File: src/rtl/fp_addsub_pipe.sv
// ---- fp_addsub_pipe : 3-stage IEEE-754 add/sub, RNE rounding, flush-to-zero, valid/ready ----
// ---- rev 1.0 ----
`timescale 1ns/1ps
`default_nettype none

module fp_addsub_pipe #(
  parameter int EXP_W = 8,
  parameter int MAN_W = 23
) (
  input  logic                   clk,
  input  logic                   reset_n,
  input  logic                   in_valid,
  output logic                   in_ready,
  input  logic                   op,
  input  logic [EXP_W+MAN_W:0]   a,
  input  logic [EXP_W+MAN_W:0]   b,
  output logic                   out_valid,
  input  logic                   out_ready,
  output logic [EXP_W+MAN_W:0]   c,
  output logic [3:0]             flags
);

  localparam int W     = 1 + EXP_W + MAN_W;
  localparam int SIG_W = MAN_W + 4;
  localparam int LZC_W = $clog2(SIG_W + 1);
  localparam logic [W-2:0] INF_MAG = {{EXP_W{1'b1}}, {MAN_W{1'b0}}};
  localparam logic [W-1:0] QNAN    = {1'b0, {EXP_W{1'b1}}, 1'b1, {(MAN_W-1){1'b0}}};

  function automatic logic [LZC_W-1:0] lzc_f(input logic [SIG_W-1:0] v);
    lzc_f = LZC_W'(SIG_W);
    for (int i = 0; i < SIG_W; i++) begin
      if (v[i]) lzc_f = LZC_W'(SIG_W - 1 - i);
    end
  endfunction

  logic w_ready1, w_ready2, w_ready3;
  logic s1_valid_q, s2_valid_q, out_valid_q;

  assign w_ready3 = !out_valid_q || out_ready;
  assign w_ready2 = !s2_valid_q  || w_ready3;
  assign w_ready1 = !s1_valid_q  || w_ready2;
  assign in_ready = w_ready1;

  // ---------------- stage 1: classify, swap, align ----------------
  logic             w_sa, w_sb, w_sx, w_sy, w_swap;
  logic [EXP_W-1:0] w_ea, w_eb, w_ex, w_ey, w_diff;
  logic [MAN_W-1:0] w_fa, w_fb, w_fx, w_fy;
  logic             w_a_zero, w_b_zero, w_a_nan, w_b_nan, w_a_snan, w_b_snan, w_a_inf, w_b_inf;
  logic [W-2:0]     w_ma, w_mb;
  logic [SIG_W-1:0] w_sigy, w_shifted, w_lost;
  logic [SIG_W-1:0] s1_sigx_d, s1_sigy_d;
  logic             s1_spec_d, s1_negz_d;
  logic [W-1:0]     s1_spec_res_d;
  logic [3:0]       s1_spec_flg_d;

  assign w_sa = a[W-1];
  assign w_sb = b[W-1] ^ op;
  assign w_ea = a[W-2:MAN_W];
  assign w_eb = b[W-2:MAN_W];
  assign w_fa = a[MAN_W-1:0];
  assign w_fb = b[MAN_W-1:0];

  assign w_a_zero = ~|w_ea;
  assign w_b_zero = ~|w_eb;
  assign w_a_nan  = (&w_ea) && (|w_fa);
  assign w_b_nan  = (&w_eb) && (|w_fb);
  assign w_a_snan = w_a_nan && !w_fa[MAN_W-1];
  assign w_b_snan = w_b_nan && !w_fb[MAN_W-1];
  assign w_a_inf  = (&w_ea) && !(|w_fa);
  assign w_b_inf  = (&w_eb) && !(|w_fb);

  // Denormals are flushed here so they order and align as zero.
  assign w_ma   = w_a_zero ? '0 : a[W-2:0];
  assign w_mb   = w_b_zero ? '0 : b[W-2:0];
  assign w_swap = w_mb > w_ma;
  assign w_sx   = w_swap ? w_sb : w_sa;
  assign w_sy   = w_swap ? w_sa : w_sb;
  assign w_ex   = w_swap ? w_mb[W-2:MAN_W]   : w_ma[W-2:MAN_W];
  assign w_ey   = w_swap ? w_ma[W-2:MAN_W]   : w_mb[W-2:MAN_W];
  assign w_fx   = w_swap ? w_mb[MAN_W-1:0]   : w_ma[MAN_W-1:0];
  assign w_fy   = w_swap ? w_ma[MAN_W-1:0]   : w_mb[MAN_W-1:0];
  assign w_diff = w_ex - w_ey;

  // Shifts of SIG_W-1 or more land the hidden bit on (or past) the sticky position.
  assign s1_sigx_d = {|w_ex, w_fx, 3'b000};
  assign w_sigy    = {|w_ey, w_fy, 3'b000};
  assign w_shifted = w_sigy >> w_diff;
  assign w_lost    = w_sigy & ~({SIG_W{1'b1}} << w_diff);
  assign s1_sigy_d = {w_shifted[SIG_W-1:1], w_shifted[0] | (|w_lost)};
  assign s1_negz_d = w_a_zero && w_b_zero && w_sa && w_sb;

  always_comb begin
    s1_spec_d     = 1'b0;
    s1_spec_res_d = '0;
    s1_spec_flg_d = 4'b0000;
    if (w_a_nan || w_b_nan) begin
      s1_spec_d     = 1'b1;
      s1_spec_res_d = QNAN;
      s1_spec_flg_d = {w_a_snan || w_b_snan, 3'b000};
    end else if (w_a_inf && w_b_inf && (w_sa != w_sb)) begin
      s1_spec_d     = 1'b1;
      s1_spec_res_d = QNAN;
      s1_spec_flg_d = 4'b1000;
    end else if (w_a_inf) begin
      s1_spec_d     = 1'b1;
      s1_spec_res_d = {w_sa, INF_MAG};
    end else if (w_b_inf) begin
      s1_spec_d     = 1'b1;
      s1_spec_res_d = {w_sb, INF_MAG};
    end
  end

  logic             s1_sign_q, s1_sub_q, s1_spec_q, s1_negz_q;
  logic [EXP_W-1:0] s1_exp_q;
  logic [SIG_W-1:0] s1_sigx_q, s1_sigy_q;
  logic [W-1:0]     s1_spec_res_q;
  logic [3:0]       s1_spec_flg_q;

  always_ff @(posedge clk or negedge reset_n) begin
    if (!reset_n) begin
      s1_valid_q    <= 1'b0;
      s1_sign_q     <= 1'b0;
      s1_sub_q      <= 1'b0;
      s1_spec_q     <= 1'b0;
      s1_negz_q     <= 1'b0;
      s1_exp_q      <= '0;
      s1_sigx_q     <= '0;
      s1_sigy_q     <= '0;
      s1_spec_res_q <= '0;
      s1_spec_flg_q <= '0;
    end else begin
      if (w_ready1) s1_valid_q <= in_valid;
      if (w_ready1 && in_valid) begin
        s1_sign_q     <= w_sx;
        s1_sub_q      <= w_sx ^ w_sy;
        s1_spec_q     <= s1_spec_d;
        s1_negz_q     <= s1_negz_d;
        s1_exp_q      <= w_ex;
        s1_sigx_q     <= s1_sigx_d;
        s1_sigy_q     <= s1_sigy_d;
        s1_spec_res_q <= s1_spec_res_d;
        s1_spec_flg_q <= s1_spec_flg_d;
      end
    end
  end

  // ---------------- stage 2: significand add/sub ----------------
  logic [SIG_W:0]   s2_sum_d, s2_sum_q;
  logic             s2_sign_q, s2_spec_q, s2_negz_q;
  logic [EXP_W-1:0] s2_exp_q;
  logic [W-1:0]     s2_spec_res_q;
  logic [3:0]       s2_spec_flg_q;

  assign s2_sum_d = s1_sub_q ? ({1'b0, s1_sigx_q} - {1'b0, s1_sigy_q})
                             : ({1'b0, s1_sigx_q} + {1'b0, s1_sigy_q});

  always_ff @(posedge clk or negedge reset_n) begin
    if (!reset_n) begin
      s2_valid_q    <= 1'b0;
      s2_sum_q      <= '0;
      s2_sign_q     <= 1'b0;
      s2_spec_q     <= 1'b0;
      s2_negz_q     <= 1'b0;
      s2_exp_q      <= '0;
      s2_spec_res_q <= '0;
      s2_spec_flg_q <= '0;
    end else begin
      if (w_ready2) s2_valid_q <= s1_valid_q;
      if (w_ready2 && s1_valid_q) begin
        s2_sum_q      <= s2_sum_d;
        s2_sign_q     <= s1_sign_q;
        s2_spec_q     <= s1_spec_q;
        s2_negz_q     <= s1_negz_q;
        s2_exp_q      <= s1_exp_q;
        s2_spec_res_q <= s1_spec_res_q;
        s2_spec_flg_q <= s1_spec_flg_q;
      end
    end
  end

  // ---------------- stage 3: normalise, round, pack ----------------
  logic [LZC_W-1:0] w_lzc;
  logic [SIG_W-1:0] w_m;
  logic [EXP_W+1:0] w_e_norm, w_e_rnd;
  logic [MAN_W+1:0] w_rnd;
  logic [MAN_W-1:0] w_frac;
  logic             w_inexact, w_rup;
  logic [W-1:0]     c_d;
  logic [3:0]       flags_d;

  assign w_lzc = lzc_f(s2_sum_q[SIG_W-1:0]);

  always_comb begin
    if (s2_sum_q[SIG_W]) begin
      w_m      = {s2_sum_q[SIG_W:2], s2_sum_q[1] | s2_sum_q[0]};
      w_e_norm = {2'b00, s2_exp_q} + {{(EXP_W+1){1'b0}}, 1'b1};
    end else begin
      w_m      = s2_sum_q[SIG_W-1:0] << w_lzc;
      w_e_norm = {2'b00, s2_exp_q} - {{(EXP_W+2-LZC_W){1'b0}}, w_lzc};
    end
  end

  assign w_inexact = |w_m[2:0];
  assign w_rup     = w_m[2] && (w_m[1] || w_m[0] || w_m[3]);
  assign w_rnd     = {1'b0, w_m[SIG_W-1:3]} + {{(MAN_W+1){1'b0}}, w_rup};
  assign w_frac    = w_rnd[MAN_W+1] ? w_rnd[MAN_W:1] : w_rnd[MAN_W-1:0];
  assign w_e_rnd   = w_e_norm + {{(EXP_W+1){1'b0}}, w_rnd[MAN_W+1]};

  // A negative exponent shows up as the top bit of the two-bit headroom.
  always_comb begin
    c_d     = '0;
    flags_d = 4'b0000;
    if (s2_spec_q) begin
      c_d     = s2_spec_res_q;
      flags_d = s2_spec_flg_q;
    end else if (s2_sum_q == '0) begin
      c_d = {s2_negz_q, {(W-1){1'b0}}};
    end else if (!w_e_rnd[EXP_W+1] && (w_e_rnd >= {2'b00, {EXP_W{1'b1}}})) begin
      c_d     = {s2_sign_q, INF_MAG};
      flags_d = 4'b0101;
    end else if (w_e_rnd[EXP_W+1] || (w_e_rnd == '0)) begin
      c_d     = {s2_sign_q, {(W-1){1'b0}}};
      flags_d = 4'b0011;
    end else begin
      c_d     = {s2_sign_q, w_e_rnd[EXP_W-1:0], w_frac};
      flags_d = {3'b000, w_inexact};
    end
  end

  logic [W-1:0] c_q;
  logic [3:0]   flags_q;

  always_ff @(posedge clk or negedge reset_n) begin
    if (!reset_n) begin
      out_valid_q <= 1'b0;
      c_q         <= '0;
      flags_q     <= '0;
    end else begin
      if (w_ready3) out_valid_q <= s2_valid_q;
      if (w_ready3 && s2_valid_q) begin
        c_q     <= c_d;
        flags_q <= flags_d;
      end
    end
  end

  assign out_valid = out_valid_q;
  assign c         = c_q;
  assign flags     = flags_q;

endmodule

`default_nettype wire

File: config.mk
export PLATFORM = ihp-sg13g2
export DESIGN_NAME = fp_addsub_pipe
export DESIGN_NICKNAME = d
export VERILOG_FILES = /design/src/rtl/fp_addsub_pipe.sv
export SDC_FILE = /design/constraint.sdc
export NUM_CORES = 1
export LEC_CHECK = 0
export ABC_AREA = 1
export BUFFER_PORTS_ARGS = -buffer_cell sg13g2_buf_2
export CAP_MARGIN = 20
export CORE_AREA = 18 18 175 295
export DETAILED_ROUTE_END_ITERATION = 7
export DIE_AREA = 0 0 193 313
export GPL_TIMING_DRIVEN = 0
export HOLD_SLACK_MARGIN = 0.03
export PLACE_DENSITY = 0.83
export SLEW_MARGIN = 10
export SYNTH_ARGS = -nofsm -noshare
export SYNTH_HDL_FRONTEND = slang
export SYNTH_SLANG_ARGS = --single-unit
File: constraint.sdc
create_clock -name clk -period 8.15 [get_ports clk]
set_input_delay 1.2225 -clock clk [delete_from_list [all_inputs] [get_ports clk]]
set_output_delay 1.2225 -clock clk [all_outputs]
set_load 0.02 [all_outputs]
==> results of run 1 <==
==> worst max-delay path: cells and delay by family <==
kind / cells / cell delay (ps)
buffers and inverters: 16 / 2470
AND/OR/NAND/NOR: 13 / 2120
AO/OA/AOI/OAI: 6 / 840
==> cell usage in the layout (no fill, tap or decap), drive strengths merged <==
cell      n
nor2b    26
a21oi   205
buf     422
nand3b    3
and2     15
nand2   460
nor4     28
nor2    300
and3      4
inv     309
nand2b   35
nand3   115
a21o     12
a221oi   11
xnor2    49
dfrbpq  147
xor2     13
mux2     15
nor3     32
o21ai   255
a22oi    41
nand4    32
==> power by group through the flow <==
stage,registers (W),clock network [W],logic (W)
6_report,0.00129,0.000847,0.00162
5_1_grt,0.00131,0.000887,0.00176
4_1_cts,0.00129,0.000850,0.00158
3_5_place_dp,0.00130,0,0.00156
3_3_place_gp,0.00130,0,0.00148
2_1_floorplan,0.00133,0,0.00107
==> Yosys cell counts <==
| cell type | n | area share [%] |
|---|---|---|
| a221oi_1 | 11 | 0.64 |
| and3_1 | 4 | 0.20 |
| nor2b_2 | 3 | 0.15 |
| nor3_2 | 5 | 0.33 |
| xnor2_1 | 49 | 2.8 |
| inv_4 | 3 | 0.13 |
| nand2b_1 | 35 | 1.3 |
| nor4_1 | 28 | 1.2 |
| o21ai_1 | 255 | 9.2 |
| mux2_1 | 15 | 1.1 |
| buf_8 | 10 | 0.94 |
| nor3_1 | 27 | 0.98 |
| a21oi_1 | 203 | 7.4 |
| inv_1 | 285 | 6.2 |
| nand3_1 | 115 | 4.2 |
| nand3b_1 | 3 | 0.15 |
| xor2_1 | 13 | 0.75 |
| a21oi_2 | 2 | 0.12 |
| nand2_1 | 395 | 11 |
| and2_1 | 14 | 0.51 |
| nor2_1 | 296 | 8.6 |
| buf_2 | 33 | 1.2 |
| inv_2 | 8 | 0.23 |
| a21o_1 | 12 | 0.61 |
| and2_2 | 1 | 0.043 |
| nor2_2 | 4 | 0.17 |
| buf_4 | 24 | 1.4 |
| buf_1 | 87 | 2.5 |
| a22oi_1 | 41 | 1.8 |
| nand2_2 | 65 | 2.8 |
| dfrbpq_1 | 147 | 29 |
| nand4_1 | 32 | 1.4 |
| nor2b_1 | 23 | 0.83 |
==> state kept, by name, indices dropped and copies added (netlist names) <==
name	count
s1_sigy_q	27
flags	4
s2_sum_q	28
s2_valid_q	1
s1_negz_q	1
out_valid	1
s1_spec_res_q	2
s1_exp_q	8
s1_valid_q	1
s1_sub_q	1
s2_spec_res_q	2
s2_spec_flg_q	1
s1_sigx_q	24
s1_spec_q	1
s1_spec_flg_q	1
c	32
s2_sign_q	1
s2_spec_q	1
s2_exp_q	8
s2_negz_q	1
s1_sign_q	1
==> through the flow <==
step / total power, W / setup slack, ps / area [um^2]
4_1_cts: 0.00372 / 1910 / 28400
3_3_place_gp: 0.00278 / 2180 / 25900
5_1_grt: 0.00396 / 1350 / 28400
6_report: 0.00376 / 1710 / 28400
3_5_place_dp: 0.00286 / 1520 / 26800
2_1_floorplan: 0.00240 / 3370 / 25100
==> layer usage <==
metal	part of all wire, %	track usage (%)	routed length, um
Metal2	47	39.5	31900
Metal3	30	15.3	20300
Metal4	24	8.37	16100
Metal5	0.092	0	63
==> layout make-up <==
| cell class | count | area, um^2 | area share (%) |
|---|---|---|---|
| Inverter | 296 | 1640 | 5.78 |
| Clock inverter | 13 | 70.8 | 0.249 |
| Multi-Input combinational cell | 1651 | 14700 | 51.8 |
| Clock buffer | 49 | 1500 | 5.30 |
| Sequential cell | 147 | 7200 | 25.4 |
| Buffer | 154 | 1520 | 5.34 |
| Timing Repair Buffer | 219 | 1770 | 6.22 |
==> path summary, 6_finish.rpt <==
| check | cells after the start | to | slack [ps] | startpoint |
|---|---|---|---|---|
| max | 35 | s1_sigy_q[0]$_DFFE_PN0P_ | 1710 | b[29] |
| min | 2 | c[12]$_DFFE_PN0P_ | 290 | c[12]$_DFFE_PN0P_ |
| max reg2reg | 62 | c[7]$_DFFE_PN0P_ | 2000 | s2_sum_q[0]$_DFFE_PN0P_ |
| min reg2reg | 2 | c[12]$_DFFE_PN0P_ | 290 | c[12]$_DFFE_PN0P_ |
| max in group asynchronous | 6 | s1_sigx_q[11]$_DFFE_PN0P_ | 5890 | reset_n |
| min in group asynchronous | 2 | c[4]$_DFFE_PN0P_ | 1320 | reset_n |
==> kinds of logic after synthesis <==
group / after synthesis
AO/OA/AOI/OAI: 524
XOR/XNOR: 62
buffers and inverters: 450
flip-flops: 147
multiplexers: 15
AND/OR/NAND/NOR: 1050
==> impl_results.html, run 1 <==
<table>
<tr><th>Metric</th><th>Value</th></tr>
<tr><th colspan="2">Status</th></tr>
<tr><td>Status</td><td>complete, but fails checks</td></tr>
<tr><td>Violations in the final reports</td><td>max-fanout violations</td></tr>
<tr><th colspan="2">Critical path</th></tr>
<tr><td>CP Data Arrival Time</td><td>6680 ps</td></tr>
<tr><td>Critical path capture point type</td><td>register</td></tr>
<tr><td>Critical Path Most Common Cell</td><td>buf_1</td></tr>
<tr><td>Critical Path Source Type</td><td>primary input</td></tr>
<tr><td>Cell type of the slowest stage on the worst timing path</td><td>nor4_1</td></tr>
<tr><td>Critical path peak fanout</td><td>8</td></tr>
<tr><td>Critical path class</td><td>in2reg</td></tr>
<tr><td>Required time of the critical path</td><td>approximately 8400 ps</td></tr>
<tr><td>Slowest cell delay on critical path</td><td>360 ps</td></tr>
<tr><th colspan="2">Power and ir drop</th></tr>
<tr><td>Leakage power</td><td>roughly 1100 nW</td></tr>
<tr><td>Combinational Power Share</td><td>43.1%</td></tr>
<tr><td>Power share of the sequential group</td><td>34.4%</td></tr>
<tr><td>Psw</td><td>0.00137 W</td></tr>
<tr><td>Power Dens Cells</td><td>132 mW/mm^2</td></tr>
<tr><td>IR drop worst, VDD</td><td>3.61 mV</td></tr>
<tr><td>Switching power share of the total</td><td>between 30% and 40%</td></tr>
<tr><td>Part of the total power dissipated in the clock network</td><td>~23%</td></tr>
<tr><td>Pint</td><td>0.00239 W</td></tr>
<tr><th colspan="2">Timing</th></tr>
<tr><td>Final Cycle Share</td><td>roughly 79%</td></tr>
<tr><td>Final-report hold violation count</td><td>0</td></tr>
<tr><td>Final Hold Slack</td><td>289 ps</td></tr>
<tr><td>Achievable frequency</td><td>about 160 MHz</td></tr>
<tr><td>Number of max-fanout violations in the final report</td><td>1</td></tr>
<tr><td>Final Slew Violations</td><td>0</td></tr>
<tr><td>Post-Route Skew</td><td>17.4 ps</td></tr>
<tr><td>Final setup violation count</td><td>0</td></tr>
<tr><td>Max-slew headroom</td><td>~82%</td></tr>
<tr><td>Least-Margin Pin Slew</td><td>around 450 ps</td></tr>
<tr><td>Total negative setup slack</td><td>0 ps</td></tr>
<tr><td>Setup repair after global routing missed its margin</td><td>false</td></tr>
<tr><td>Minimum period implied by the final worst setup slack</td><td>6440 ps</td></tr>
<tr><th colspan="2">Placed design</th></tr>
<tr><td>Gpl congestion</td><td>roughly 0.7</td></tr>
<tr><td>Dpl cells</td><td>2,466</td></tr>
<tr><td>Half-perimeter wire length of the detailed placement result</td><td>57.9 mm</td></tr>
<tr><td>Number of buffers inserted by port buffering</td><td>98</td></tr>
<tr><th colspan="2">Detailed routing</th></tr>
<tr><td>Drt pass-1 iters</td><td>5</td></tr>
<tr><td>Final wirelength</td><td>68.4 mm</td></tr>
<tr><td>Detailed-route via count</td><td>between 15,000 and 20,000</td></tr>
<tr><td>Count of routing violations after the opening detailed-route iteration</td><td>1,569</td></tr>
<tr><td>Ratio of routed vias to standard cells</td><td>6.59</td></tr>
<tr><td>Post-DRT Antenna Nets</td><td>0</td></tr>
<tr><td>Avg WL per Cell</td><td>27.0 um</td></tr>
<tr><td>Total DRC errors in the routed layout</td><td>0</td></tr>
<tr><th colspan="2">Global routing</th></tr>
<tr><td>Total overflow reported by the global router</td><td>0</td></tr>
<tr><td>Number of global-route vias before repair</td><td>15,000</td></tr>
<tr><td>Maximum number of pins on one net before global-route repair</td><td>17</td></tr>
<tr><td>First-pass GRT wire length</td><td>103 mm</td></tr>
<tr><td>Total global-route track usage</td><td>15.0%</td></tr>
<tr><td>Number of antenna violations at the first check in global routing</td><td>0</td></tr>
<tr><th colspan="2">Final layout</th></tr>
<tr><td>Ant diodes</td><td>0</td></tr>
<tr><td>Synth-to-Final Area Change</td><td>13.3%</td></tr>
<tr><td>Number of fill cells in the layout</td><td>2,327</td></tr>
<tr><td>Non-filler cells in the finished layout</td><td>2,529</td></tr>
<tr><td>Number of nets at the end of the flow</td><td>roughly 2,600</td></tr>
<tr><td>Layout cell share with drive strength beyond 1</td><td>12.1%</td></tr>
<tr><td>Post-layout util</td><td>65.8%</td></tr>
<tr><th colspan="2">Synth</th></tr>
<tr><td>Net Count, Synth</td><td>2,317</td></tr>
<tr><td>Average instance area after synthesis</td><td>11.1 um^2</td></tr>
<tr><td>Share of the synthesized area in compound gates (AO/OA/AOI/OAI)</td><td>19.7%</td></tr>
<tr><td>Synthesized area</td><td>~0.025 mm^2</td></tr>
<tr><td>Total number of yosys warnings</td><td>1</td></tr>
<tr><td>Number of standard cells after synthesis</td><td>2,248</td></tr>
<tr><td>Post-synthesis register bit count</td><td>147</td></tr>
<tr><td>Fraction of synthesized cell area in xor and xnor cells</td><td>3.59%</td></tr>
<tr><td>Main combinational cell family by area after synthesis</td><td>simple AND/OR/NAND/NOR gates</td></tr>
<tr><td>Synth cell types</td><td>33</td></tr>
<tr><td>Multiplexer area fraction after synthesis</td><td>1.09%</td></tr>
<tr><td>Sequential area share after synthesis</td><td>28.7%</td></tr>
<tr><td>Simple-gate share of the synthesized area</td><td>around a third</td></tr>
<tr><th colspan="2">Floorplanning</th></tr>
<tr><td>Core outline area</td><td>0.0432 mm^2</td></tr>
<tr><td>Die Outline Area</td><td>between 0.06 and 0.07 mm^2</td></tr>
<tr><td>Starting Density</td><td>58.0%</td></tr>
<tr><td>Well-tap cell count</td><td>0</td></tr>
<tr><td>Number of placement rows</td><td>73</td></tr>
<tr><td>Die boundary width</td><td>193 um</td></tr>
<tr><td>Die Y</td><td>313 um</td></tr>
<tr><td>Number of I/O pins</td><td>approximately 110</td></tr>
<tr><th colspan="2">Clock network</th></tr>
<tr><td>Clock tree root buffer cell</td><td>buf_8</td></tr>
<tr><td>Worst-skew pair later-pin latency</td><td>380 ps</td></tr>
<tr><td>Hold buffers post-CTS</td><td>0</td></tr>
<tr><td>Number of clock sinks</td><td>147</td></tr>
<tr><td>Clock tree from TritonCTS</td><td>done</td></tr>
<tr><td># resized after CTS</td><td>0</td></tr>
<tr><td>CTS clk-pin slew, worst paths</td><td>around 20 ps</td></tr>
<tr><td>Number of buffers added by the clock tree synthesis step</td><td>49</td></tr>
<tr><td>H-tree depth</td><td>5</td></tr>
<tr><td>Max Root-Sink Buffers</td><td>3</td></tr>
<tr><td>Post-CTS Setup Bufs</td><td>0</td></tr>
<tr><th colspan="2">Worst hold path</th></tr>
<tr><td>Worst min-delay path class</td><td>reg2reg</td></tr>
<tr><th colspan="2">Job</th></tr>
<tr><td>Max-cap check violation count</td><td>0</td></tr>
</table>
Power figures use the tool's default switching activity.
==> run 2, diff against run 1 <==
- ABC_AREA: 1 -> 0
- CORE_AREA: 18 18 175 295 -> 18 18 189 320
- DIE_AREA: 0 0 193 313 -> 0 0 207 338
- PLACE_DENSITY: 0.83 -> 0.82
- clock period: 8.15 -> 6.15 ns (I/O delays scaled with it)
==> run 2 against run 1 <==
Against the previous run:
- the flow still finishes with violations (max-fanout violations)
- power increased by 61%
- worst setup slack got worse by 1600 ps
- final cell count increased by 3.2%
- die area increased by 16%
- first-iteration DRC count increased by 35%
- register-to-register slack got worse by 700 ps
- largest cell class unchanged
==> impl_results.html, run 2 <==
<table>
<tr><th>Metric</th><th>Value</th></tr>
<tr><th colspan="2">Worst hold path</th></tr>
<tr><td>Worst min-delay path class</td><td>reg2reg (unchanged)</td></tr>
<tr><th colspan="2">Critical path</th></tr>
<tr><td>Cell type of the slowest stage on the worst timing path</td><td>buf_1 (was nor4_1)</td></tr>
<tr><td>Critical path peak fanout</td><td>8 (unchanged)</td></tr>
<tr><td>Critical Path Source Type</td><td>primary input (unchanged)</td></tr>
<tr><td>Critical Path Most Common Cell</td><td>buf_1 (unchanged)</td></tr>
<tr><td>Critical path capture point type</td><td>register (unchanged)</td></tr>
<tr><td>Required time of the critical path</td><td>6300 ps (was 8390 ps)</td></tr>
<tr><td>Slowest cell delay on critical path</td><td>320 ps (was 360 ps)</td></tr>
<tr><td>Critical path class</td><td>in2reg (unchanged)</td></tr>
<tr><td>CP Data Arrival Time</td><td>6180 ps (was 6680 ps)</td></tr>
<tr><th colspan="2">Synth</th></tr>
<tr><td>Area share of the leading cell type in the synthesized netlist</td><td>24.2% (was 28.7%)</td></tr>
<tr><td>Total number of yosys warnings</td><td>1 (unchanged)</td></tr>
<tr><td>Cells taking the most area after synthesis</td><td>dfrbpq_1 24%, mux2_1 8.6%, o21ai_1 7.5%, nand2_1 7.0%, buf_1 4.8% (was dfrbpq_1 29%, nand2_1 11%, o21ai_1 9.2%, nor2_1 8.6%, a21oi_1 7.4%)</td></tr>
<tr><td>Synthesized area</td><td>0.0298 mm^2 (was 0.0251 mm^2)</td></tr>
<tr><td>Net Count, Synth</td><td>2,385 (was 2,317)</td></tr>
<tr><td>Number of standard cells after synthesis</td><td>2,316 (was 2,248)</td></tr>
<tr><td>Sequential area share after synthesis</td><td>24.2% (was 28.7%)</td></tr>
<tr><td>Top flip-flop cell by instance count after synthesis</td><td>dfrbpq_1 (unchanged)</td></tr>
<tr><td>Average instance area after synthesis</td><td>12.9 um^2 (was 11.1 um^2)</td></tr>
<tr><td>Synth cell types</td><td>40 (was 33)</td></tr>
<tr><td>Most instantiated cells after synthesis</td><td>286 x nand2_1, 246 x o21ai_1, 199 x buf_1 (was 395 x nand2_1, 296 x nor2_1, 285 x inv_1)</td></tr>
<tr><td>Library cell with the largest summed area after synthesis</td><td>dfrbpq_1 (unchanged)</td></tr>
<tr><td>Dominant cell by count in the synthesized netlist</td><td>nand2_1 (unchanged)</td></tr>
<tr><td>Post-synthesis register bit count</td><td>147 (unchanged)</td></tr>
<tr><th colspan="2">Clock network</th></tr>
<tr><td>Hold buffers post-CTS</td><td>0 (unchanged)</td></tr>
<tr><td>Max Root-Sink Buffers</td><td>3 (unchanged)</td></tr>
<tr><td>Clock tree from TritonCTS</td><td>done (unchanged)</td></tr>
<tr><td># resized after CTS</td><td>0 (unchanged)</td></tr>
<tr><td>Clock tree root buffer cell</td><td>buf_16 (was buf_8)</td></tr>
<tr><td>Worst-skew pair later-pin latency</td><td>300 ps (was 380 ps)</td></tr>
<tr><td>CTS clk-pin slew, worst paths</td><td>20 ps (about the same)</td></tr>
<tr><td>Number of buffers added by the clock tree synthesis step</td><td>49 (unchanged)</td></tr>
<tr><td>H-tree depth</td><td>5 (unchanged)</td></tr>
<tr><td>Number of clock sinks</td><td>147 (unchanged)</td></tr>
<tr><th colspan="2">Final layout</th></tr>
<tr><td>Most common cell after layout, fill and taps aside</td><td>buf_1 (was nand2_1)</td></tr>
<tr><td>Layout cell share with drive strength beyond 1</td><td>10.1% (was 12.1%)</td></tr>
<tr><td>Synth-to-Final Area Change</td><td>13.8% (was 13.3%)</td></tr>
<tr><td>Area of all placed cells without fillers</td><td>0.0339 mm^2 (was 0.0284 mm^2)</td></tr>
<tr><td>Ant diodes</td><td>0 (unchanged)</td></tr>
<tr><td>Highest-count cells in the layout ignoring fill and taps</td><td>355 x buf_1, 286 x nand2_1, 246 x o21ai_1, 165 x nor2_1, 159 x a21oi_1 (was 395 x nand2_1, 298 x inv_1, 296 x nor2_1, 255 x o21ai_1, 208 x buf_1)</td></tr>
<tr><td>Max FFs per register</td><td>32 (unchanged)</td></tr>
<tr><td>Post-layout util</td><td>66.6% (was 65.8%)</td></tr>
<tr><td>Non-filler cells in the finished layout</td><td>2,609 (was 2,529)</td></tr>
<tr><td>Number of nets at the end of the flow</td><td>2,667 (was 2,587)</td></tr>
<tr><th colspan="2">Status</th></tr>
<tr><td>Status</td><td>complete, but fails checks (unchanged)</td></tr>
<tr><td>Violations in the final reports</td><td>max-fanout violations (unchanged)</td></tr>
<tr><th colspan="2">Detailed routing</th></tr>
<tr><td>Count of routing violations after the opening detailed-route iteration</td><td>2,111 (was 1,569)</td></tr>
<tr><td>Final wirelength</td><td>84.1 mm (was 68.4 mm)</td></tr>
<tr><td>Ratio of routed vias to standard cells</td><td>7.32 (was 6.59)</td></tr>
<tr><td>Avg WL per Cell</td><td>32.2 um (was 27.0 um)</td></tr>
<tr><td>Total DRC errors in the routed layout</td><td>0 (unchanged)</td></tr>
<tr><td>Detailed-route via count</td><td>19,100 (was 16,700)</td></tr>
<tr><td>Drt pass-1 iters</td><td>5 (unchanged)</td></tr>
<tr><td>Post-DRT Antenna Nets</td><td>0 (unchanged)</td></tr>
<tr><th colspan="2">Timing</th></tr>
<tr><td>Max-slew headroom</td><td>80.7% (was 82.1%)</td></tr>
<tr><td>Minimum period implied by the final worst setup slack</td><td>6030 ps</td></tr>
<tr><td>Number of max-fanout violations in the final report</td><td>1 (unchanged)</td></tr>
<tr><td>Final-report hold violation count</td><td>0 (unchanged)</td></tr>
<tr><td>Final Slew Violations</td><td>0 (unchanged)</td></tr>
<tr><td>Final Cycle Share</td><td>between 90% and 100%</td></tr>
<tr><td>Least-Margin Pin Slew</td><td>484 ps (was 449 ps)</td></tr>
<tr><td>Achievable frequency</td><td>166 MHz</td></tr>
<tr><td>Final setup violation count</td><td>0 (unchanged)</td></tr>
<tr><td>Post-Route Skew</td><td>14.8 ps (was 17.4 ps)</td></tr>
<tr><th colspan="2">Power and ir drop</th></tr>
<tr><td>Switching power share of the total</td><td>34.3% (was 36.5%)</td></tr>
<tr><td>Power share of the sequential group</td><td>27.8% (was 34.4%)</td></tr>
<tr><td>Power Dens Cells</td><td>179 mW/mm^2 (was 132 mW/mm^2)</td></tr>
<tr><td>Pint</td><td>0.00398 W (was 0.00239 W)</td></tr>
<tr><td>Combinational Power Share</td><td>46.1% (was 43.1%)</td></tr>
<tr><td>Part of the total power dissipated in the clock network</td><td>26.1% (was 22.5%)</td></tr>
<tr><td>Leakage power</td><td>1280 nW (was 1080 nW)</td></tr>
<tr><td>IR drop worst, VDD</td><td>5.09 mV (was 3.61 mV)</td></tr>
<tr><td>Psw</td><td>0.00208 W (was 0.00137 W)</td></tr>
<tr><th colspan="2">Floorplanning</th></tr>
<tr><td>Die Y</td><td>338 um (was 313 um)</td></tr>
<tr><td>Well-tap cell count</td><td>0 (unchanged)</td></tr>
<tr><td>Number of I/O pins</td><td>107 (unchanged)</td></tr>
<tr><td>Starting Density</td><td>58.6% (was 58.0%)</td></tr>
<tr><td>Core outline area</td><td>0.0509 mm^2 (was 0.0432 mm^2)</td></tr>
<tr><td>Die boundary width</td><td>207 um (was 193 um)</td></tr>
<tr><td>Die Outline Area</td><td>0.0700 mm^2 (was 0.0604 mm^2)</td></tr>
<tr><td>Number of placement rows</td><td>79 (was 73)</td></tr>
<tr><th colspan="2">Placed design</th></tr>
<tr><td>Half-perimeter wire length of the detailed placement result</td><td>69.7 mm (was 57.9 mm)</td></tr>
<tr><td>Dpl cells</td><td>2,546 (was 2,466)</td></tr>
<tr><td>Number of buffers inserted by port buffering</td><td>74 (was 98)</td></tr>
<tr><td>Gpl congestion</td><td>0.634 (was 0.695)</td></tr>
<tr><td>Placed instance area</td><td>0.0316 mm^2 (was 0.0268 mm^2)</td></tr>
<tr><th colspan="2">Global routing</th></tr>
<tr><td>First-pass GRT wire length</td><td>126 mm (was 103 mm)</td></tr>
<tr><td>Number of global-route vias before repair</td><td>17,600 (was 15,000)</td></tr>
<tr><td>Total overflow reported by the global router</td><td>0 (unchanged)</td></tr>
<tr><td>Maximum number of pins on one net before global-route repair</td><td>17 (unchanged)</td></tr>
<tr><td>Number of antenna violations at the first check in global routing</td><td>0 (unchanged)</td></tr>
<tr><td>Total global-route track usage</td><td>15.9% (was 15.0%)</td></tr>
<tr><th colspan="2">Job</th></tr>
<tr><td>Max-cap check violation count</td><td>0 (unchanged)</td></tr>
</table>
run 2: cell count changes after synthesis, moves of 64 or more:
cell     before  now
buf_1        87  199
inv_1       285  116
mux2_1       15  142
nand2_1     395  286
nand2_2      65    1
nor2_1      296  165
run 2: worst paths after layout:
path / startpoint / end / slack [ps] / cells past startpoint
max in group asynchronous: reset_n / s2_exp_q[4]$_DFFE_PN0P_ / 4410 / 5
worst max register to register: s2_sum_q[17]$_DFFE_PN0P_ / c[11]$_DFFE_PN0P_ / 1300 / 27
worst max-delay path: a[27] / s1_sigx_q[18]$_DFFE_PN0P_ / 120 / 30
worst min register to register: c[2]$_DFFE_PN0P_ / c[2]$_DFFE_PN0P_ / 280 / 2
min in group asynchronous: reset_n / s2_sum_q[18]$_DFFE_PN0P_ / 1070 / 2
worst min-delay path: c[2]$_DFFE_PN0P_ / c[2]$_DFFE_PN0P_ / 280 / 2
run 2: metrics by stage:
step           TNS [ps]  hold slack, ps  setup WS [ps]  power, W
3_3_place_gp          0             270           1550   0.00422
6_report              0             276            124   0.00606
3_5_place_dp      -2520             274           -201   0.00439
2_1_floorplan         0             262           2400   0.00365
4_1_cts               0             281            105   0.00599
5_1_grt           -24.7             290          -13.0   0.00632
run 2: area by class of cell:
type | instances | area, um^2
clock buffer | 49 | 2220
clock inverter | 13 | 70.8
fill | 2612 | 17000
timing repair buffer | 231 | 1810
multi-input combinational | 1740 | 18800
sequential | 147 | 7200
inverter | 119 | 653
buffer | 310 | 3180
run 2: routing by layer:
layer   part of all wire [%]  GRT usage [%]  wire length [um]  vias to the layer above
Metal2                    46           41.2             38300                     8529
Metal3                    30           16.3             25300                     1804
Metal1                     -              -                 -                     8702
Metal5                  0.12              0                99                        -
Metal4                    24           9.77             20300                       53
run 2: logic make-up after synthesis:
group           Yosys count  share of synthesized area (%)
buf+inv                 429                           12.9
flops                   147                           24.2
compound gates          591                           20.3
mux                     177                           12.9
xor+xnor                 89                           4.34
simple gates            883                           25.4
run 2: timing repair:
item	4_1_cts	5_1_grt
setup buffers	0	1
endpoints found under the hold margin	0	0
endpoints found under the setup margin	0	17
run 2: power groups by stage:
stage | Clock, W | Combinational (W) | Sequential (W)
after floorplan | 0 | 0.00192 | 0.00173
after global placement | 0 | 0.00253 | 0.00169
after detailed placement | 0 | 0.00270 | 0.00169
after CTS | 0.00158 | 0.00272 | 0.00169
after global routing | 0.00164 | 0.00298 | 0.00170
final | 0.00158 | 0.00279 | 0.00168
run 2: critical path, delay by kind of cell:
family / cells / cell delay, ps
simple gates: 6 / 710
mux: 1 / 250
buf+inv: 20 / 3820
compound gates: 3 / 420
==> run 3, diff against run 2 <==
- clock period: 6.15 -> 5.9 ns (I/O delays scaled with it)
==> run 3 against run 2 <==
Against the previous run:
- die area is the same
- power grew 4.2%
- the flow still finishes with violations (max-fanout violations)
- largest power group unchanged
- critical endpoint is now s1_sigx_q[17]$_DFFE_PN0P_
- combinational power grew 4%
- clock-buffer cell count is the same
- global-route usage is essentially flat
- clock power grew 4%
- sequential share of layout area is essentially flat
- sequential cell count is the same
==> impl_results.html, run 3 (same netlist as run 2, synthesis figures left out) <==
<table>
<tr><th>Metric</th><th>Value</th></tr>
<tr><th colspan="2">Power and ir drop</th></tr>
<tr><td>Power share of the sequential group</td><td>27.8% (about the same)</td></tr>
<tr><td>Power Dens Cells</td><td>186 mW/mm^2 (was 179 mW/mm^2)</td></tr>
<tr><td>Pint</td><td>0.00415 W (was 0.00398 W)</td></tr>
<tr><td>Switching power share of the total</td><td>34.3% (about the same)</td></tr>
<tr><td>Leakage power</td><td>1280 nW (about the same)</td></tr>
<tr><td>Combinational Power Share</td><td>46.1% (about the same)</td></tr>
<tr><td>Part of the total power dissipated in the clock network</td><td>26.1% (about the same)</td></tr>
<tr><td>Psw</td><td>0.00216 W (was 0.00208 W)</td></tr>
<tr><td>IR drop worst, VDD</td><td>5.29 mV (was 5.09 mV)</td></tr>
<tr><th colspan="2">Critical path</th></tr>
<tr><td>Slowest cell delay on critical path</td><td>270 ps (was 320 ps)</td></tr>
<tr><td>Critical path class</td><td>in2reg (unchanged)</td></tr>
<tr><td>Critical Path Most Common Cell</td><td>buf_1 (unchanged)</td></tr>
<tr><td>Worst Reg2Reg Path Length in Cells</td><td>27 (unchanged)</td></tr>
<tr><td>Critical Path Source Type</td><td>primary input (unchanged)</td></tr>
<tr><td>End of the worst register-to-register path</td><td>c[11]$_DFFE_PN0P_ (unchanged)</td></tr>
<tr><td>Required time of the critical path</td><td>6050 ps (was 6300 ps)</td></tr>
<tr><td>Critical path peak fanout</td><td>8 (unchanged)</td></tr>
<tr><td>Family with the most delay on the worst path</td><td>buffers and inverters (unchanged)</td></tr>
<tr><td>CP Data Arrival Time</td><td>5810 ps (was 6180 ps)</td></tr>
<tr><td>Combined buffer and inverter count along the critical path</td><td>20 (unchanged)</td></tr>
<tr><td>Origin of the critical flop-to-flop path</td><td>s2_sum_q[17]$_DFFE_PN0P_ (unchanged)</td></tr>
<tr><td>Critical path capture point type</td><td>register (unchanged)</td></tr>
<tr><td>R2R Setup Slk</td><td>1050 ps (was 1300 ps)</td></tr>
<tr><td>Cell type of the slowest stage on the worst timing path</td><td>buf_1 (unchanged)</td></tr>
<tr><th colspan="2">Timing</th></tr>
<tr><td>Setup repair after global routing missed its margin</td><td>false</td></tr>
<tr><td>Final setup violation count</td><td>0 (unchanged)</td></tr>
<tr><td>Total negative setup slack</td><td>0 ps (unchanged)</td></tr>
<tr><td>Final-report hold violation count</td><td>0 (unchanged)</td></tr>
<tr><td>Minimum period implied by the final worst setup slack</td><td>5660 ps</td></tr>
<tr><td>Least-Margin Pin Slew</td><td>491 ps (was 484 ps)</td></tr>
<tr><td>Achievable frequency</td><td>177 MHz</td></tr>
<tr><td>Final Cycle Share</td><td>~96%</td></tr>
<tr><td>Number of max-fanout violations in the final report</td><td>1 (unchanged)</td></tr>
<tr><td>Post-Route Skew</td><td>19.5 ps (was 14.8 ps)</td></tr>
<tr><td>Max-slew headroom</td><td>80.4% (was 80.7%)</td></tr>
<tr><td>Slack of the critical path</td><td>238 ps (was 124 ps)</td></tr>
<tr><td>Final Slew Violations</td><td>0 (unchanged)</td></tr>
<tr><th colspan="2">Clock network</th></tr>
<tr><td>Clock tree from TritonCTS</td><td>done (unchanged)</td></tr>
<tr><td>Number of buffers added by the clock tree synthesis step</td><td>49 (unchanged)</td></tr>
<tr><td>CTS clk-pin slew, worst paths</td><td>20 ps (about the same)</td></tr>
<tr><td>H-tree depth</td><td>5 (unchanged)</td></tr>
<tr><td>Max Root-Sink Buffers</td><td>3 (unchanged)</td></tr>
<tr><td>Worst-skew pair later-pin latency</td><td>300 ps (about the same)</td></tr>
<tr><td>Clock tree root buffer cell</td><td>buf_16 (unchanged)</td></tr>
<tr><td>Number of clock sinks</td><td>147 (unchanged)</td></tr>
<tr><th colspan="2">Floorplanning</th></tr>
<tr><td>Well-tap cell count</td><td>0 (unchanged)</td></tr>
<tr><td>Die boundary width</td><td>207 um (unchanged)</td></tr>
<tr><td>Die Y</td><td>338 um (unchanged)</td></tr>
<tr><td>Die Outline Area</td><td>0.0700 mm^2 (unchanged)</td></tr>
<tr><td>Number of placement rows</td><td>79 (unchanged)</td></tr>
<tr><td>Number of I/O pins</td><td>107 (unchanged)</td></tr>
<tr><td>Core outline area</td><td>0.0509 mm^2 (unchanged)</td></tr>
<tr><td>Starting Density</td><td>58.6% (unchanged)</td></tr>
<tr><th colspan="2">Detailed routing</th></tr>
<tr><td>Post-DRT Antenna Nets</td><td>0 (unchanged)</td></tr>
<tr><td>Count of routing violations after the opening detailed-route iteration</td><td>2,096 (was 2,111)</td></tr>
<tr><td>Avg WL per Cell</td><td>32.2 um (about the same)</td></tr>
<tr><td>Total DRC errors in the routed layout</td><td>0 (unchanged)</td></tr>
<tr><td>Detailed-route via count</td><td>19,100 (about the same)</td></tr>
<tr><td>Ratio of routed vias to standard cells</td><td>7.33 (was 7.32)</td></tr>
<tr><td>Final wirelength</td><td>84.1 mm (about the same)</td></tr>
<tr><td>Drt pass-1 iters</td><td>6 (was 5)</td></tr>
<tr><th colspan="2">Worst hold path</th></tr>
<tr><td>Startpoint of the most critical hold path</td><td>c[2]$_DFFE_PN0P_ (unchanged)</td></tr>
<tr><td>Worst hold path cell count</td><td>2 (unchanged)</td></tr>
<tr><td>Worst min-delay path class</td><td>reg2reg (unchanged)</td></tr>
<tr><td>Hold endpoint</td><td>c[2]$_DFFE_PN0P_ (unchanged)</td></tr>
<tr><th colspan="2">Status</th></tr>
<tr><td>Status</td><td>complete, but fails checks (unchanged)</td></tr>
<tr><td>Violations in the final reports</td><td>max-fanout violations (unchanged)</td></tr>
<tr><th colspan="2">Global routing</th></tr>
<tr><td>Number of antenna violations at the first check in global routing</td><td>0 (unchanged)</td></tr>
<tr><td>Total overflow reported by the global router</td><td>0 (unchanged)</td></tr>
<tr><td>Total global-route track usage</td><td>15.9% (about the same)</td></tr>
<tr><td>Number of global-route vias before repair</td><td>17,600 (about the same)</td></tr>
<tr><td>First-pass GRT wire length</td><td>126 mm (about the same)</td></tr>
<tr><td>Maximum number of pins on one net before global-route repair</td><td>17 (unchanged)</td></tr>
<tr><th colspan="2">Placed design</th></tr>
<tr><td>Worst setup slack after placement</td><td>-413 ps (was -201 ps)</td></tr>
<tr><td>Number of buffers inserted by port buffering</td><td>74 (unchanged)</td></tr>
<tr><td>Gpl congestion</td><td>0.634 (unchanged)</td></tr>
<tr><td>Half-perimeter wire length of the detailed placement result</td><td>69.7 mm (unchanged)</td></tr>
<tr><th colspan="2">Final layout</th></tr>
<tr><td>Highest-count cells in the layout ignoring fill and taps</td><td>353 x buf_1, 286 x nand2_1, 246 x o21ai_1, 165 x nor2_1, 159 x a21oi_1 (was 355 x buf_1, 286 x nand2_1, 246 x o21ai_1, 165 x nor2_1, 159 x a21oi_1)</td></tr>
<tr><td>Layout cell share with drive strength beyond 1</td><td>10.2% (was 10.1%)</td></tr>
<tr><td>Max FFs per register</td><td>32 (unchanged)</td></tr>
<tr><td>Number of nets at the end of the flow</td><td>2,667 (unchanged)</td></tr>
<tr><td>Most common cell after layout, fill and taps aside</td><td>buf_1 (unchanged)</td></tr>
<tr><td>Post-layout util</td><td>66.6% (about the same)</td></tr>
<tr><td>Synth-to-Final Area Change</td><td>13.8% (about the same)</td></tr>
<tr><td>Ant diodes</td><td>0 (unchanged)</td></tr>
<tr><th colspan="2">Job</th></tr>
<tr><td>Max-cap check violation count</td><td>0 (unchanged)</td></tr>
</table>
-- run 3: timing repair --
| action | CTS | global route |
|---|---|---|
| setup endpoints to repair | 14 | 17 |
| hold endpoints to repair | 0 | 0 |
| hold buffers | 0 | 0 |
| resized for setup | 0 | 2 |
| setup buffers | 1 | 0 |
| pin swaps | 1 | 0 |
-- run 3: metal layers --
| layer | wire length, um | part of all wire [%] | vias up | GRT usage, % |
|---|---|---|---|---|
| Metal2 | 38500 | 46 | 8626 | 41.1 |
| Metal3 | 25400 | 30 | 1762 | 16.2 |
| Metal5 | 110 | 0.13 | - | 0 |
| Metal1 | - | - | 8699 | - |
| Metal4 | 20100 | 24 | 35 | 9.85 |
-- run 3: worst max-delay path by stage --
stage                      from                        end  slack [ps]  cells after the start
after floorplan           a[25]   s1_sigy_q[0]$_DFFE_PN0P_        2190                     27
after global placement    a[25]   s1_sigy_q[7]$_DFFE_PN0P_        1340                     23
after detailed placement  b[25]  s1_sigx_q[25]$_DFFE_PN0P_        -410                     28
after CTS                 b[25]  s1_sigx_q[21]$_DFFE_PN0P_          90                     29
after global routing      a[27]  s1_sigx_q[17]$_DFFE_PN0P_          80                     30
final                     a[27]  s1_sigx_q[17]$_DFFE_PN0P_         240                     30
-- run 3: worst register-to-register path: stages (launching register included) --
cell	delay (ps)
dfrbpq_1	180
buf_8	80
buf_1	190
nor2b_2	170
or2_1	100
a221oi_1	100
nand2b_1	170
nor2_2	130
buf_8	120
buf_16	70
buf_1	220
buf_4	190
buf_1	280
mux4_1	310
a221oi_1	140
nor4_2	280
and3_1	180
buf_2	90
nand4_1	260
nor4_2	340
mux2_1	240
a21o_1	150
nor3_2	170
nand2_2	90
buf_8	110
buf_16	80
buf_1	140
o21ai_1	120
-- run 3: power groups by stage --
stage | Combinational, W | Sequential [W] | Clock (W)
CTS | 0.00283 | 0.00176 | 0.00165
global placement | 0.00264 | 0.00176 | 0
finish | 0.00291 | 0.00176 | 0.00165
floorplan | 0.00200 | 0.00181 | 0
detailed placement | 0.00282 | 0.00176 | 0
global route | 0.00310 | 0.00177 | 0.00171
-- run 3: final cells by class --
cell class | count | area, um^2
inverter | 119 | 653
fill | 2613 | 17000
clock inverter | 13 | 70.8
timing repair buffer | 231 | 1820
buffer | 310 | 3180
clock buffer | 49 | 2220
multi-input combinational | 1740 | 18800
sequential | 147 | 7200
-- run 3: metrics by stage --
step                      area (um^2)  hold WS, ps  power (W)  instances
after floorplan                 29800          262    0.00381       2316
after global placement          30500          270    0.00440       2390
after detailed placement        31600          274    0.00458       2546
after CTS                       33900          281    0.00624       2609
after global routing            33900          290    0.00658       2609
final                           33900          276    0.00631       2609
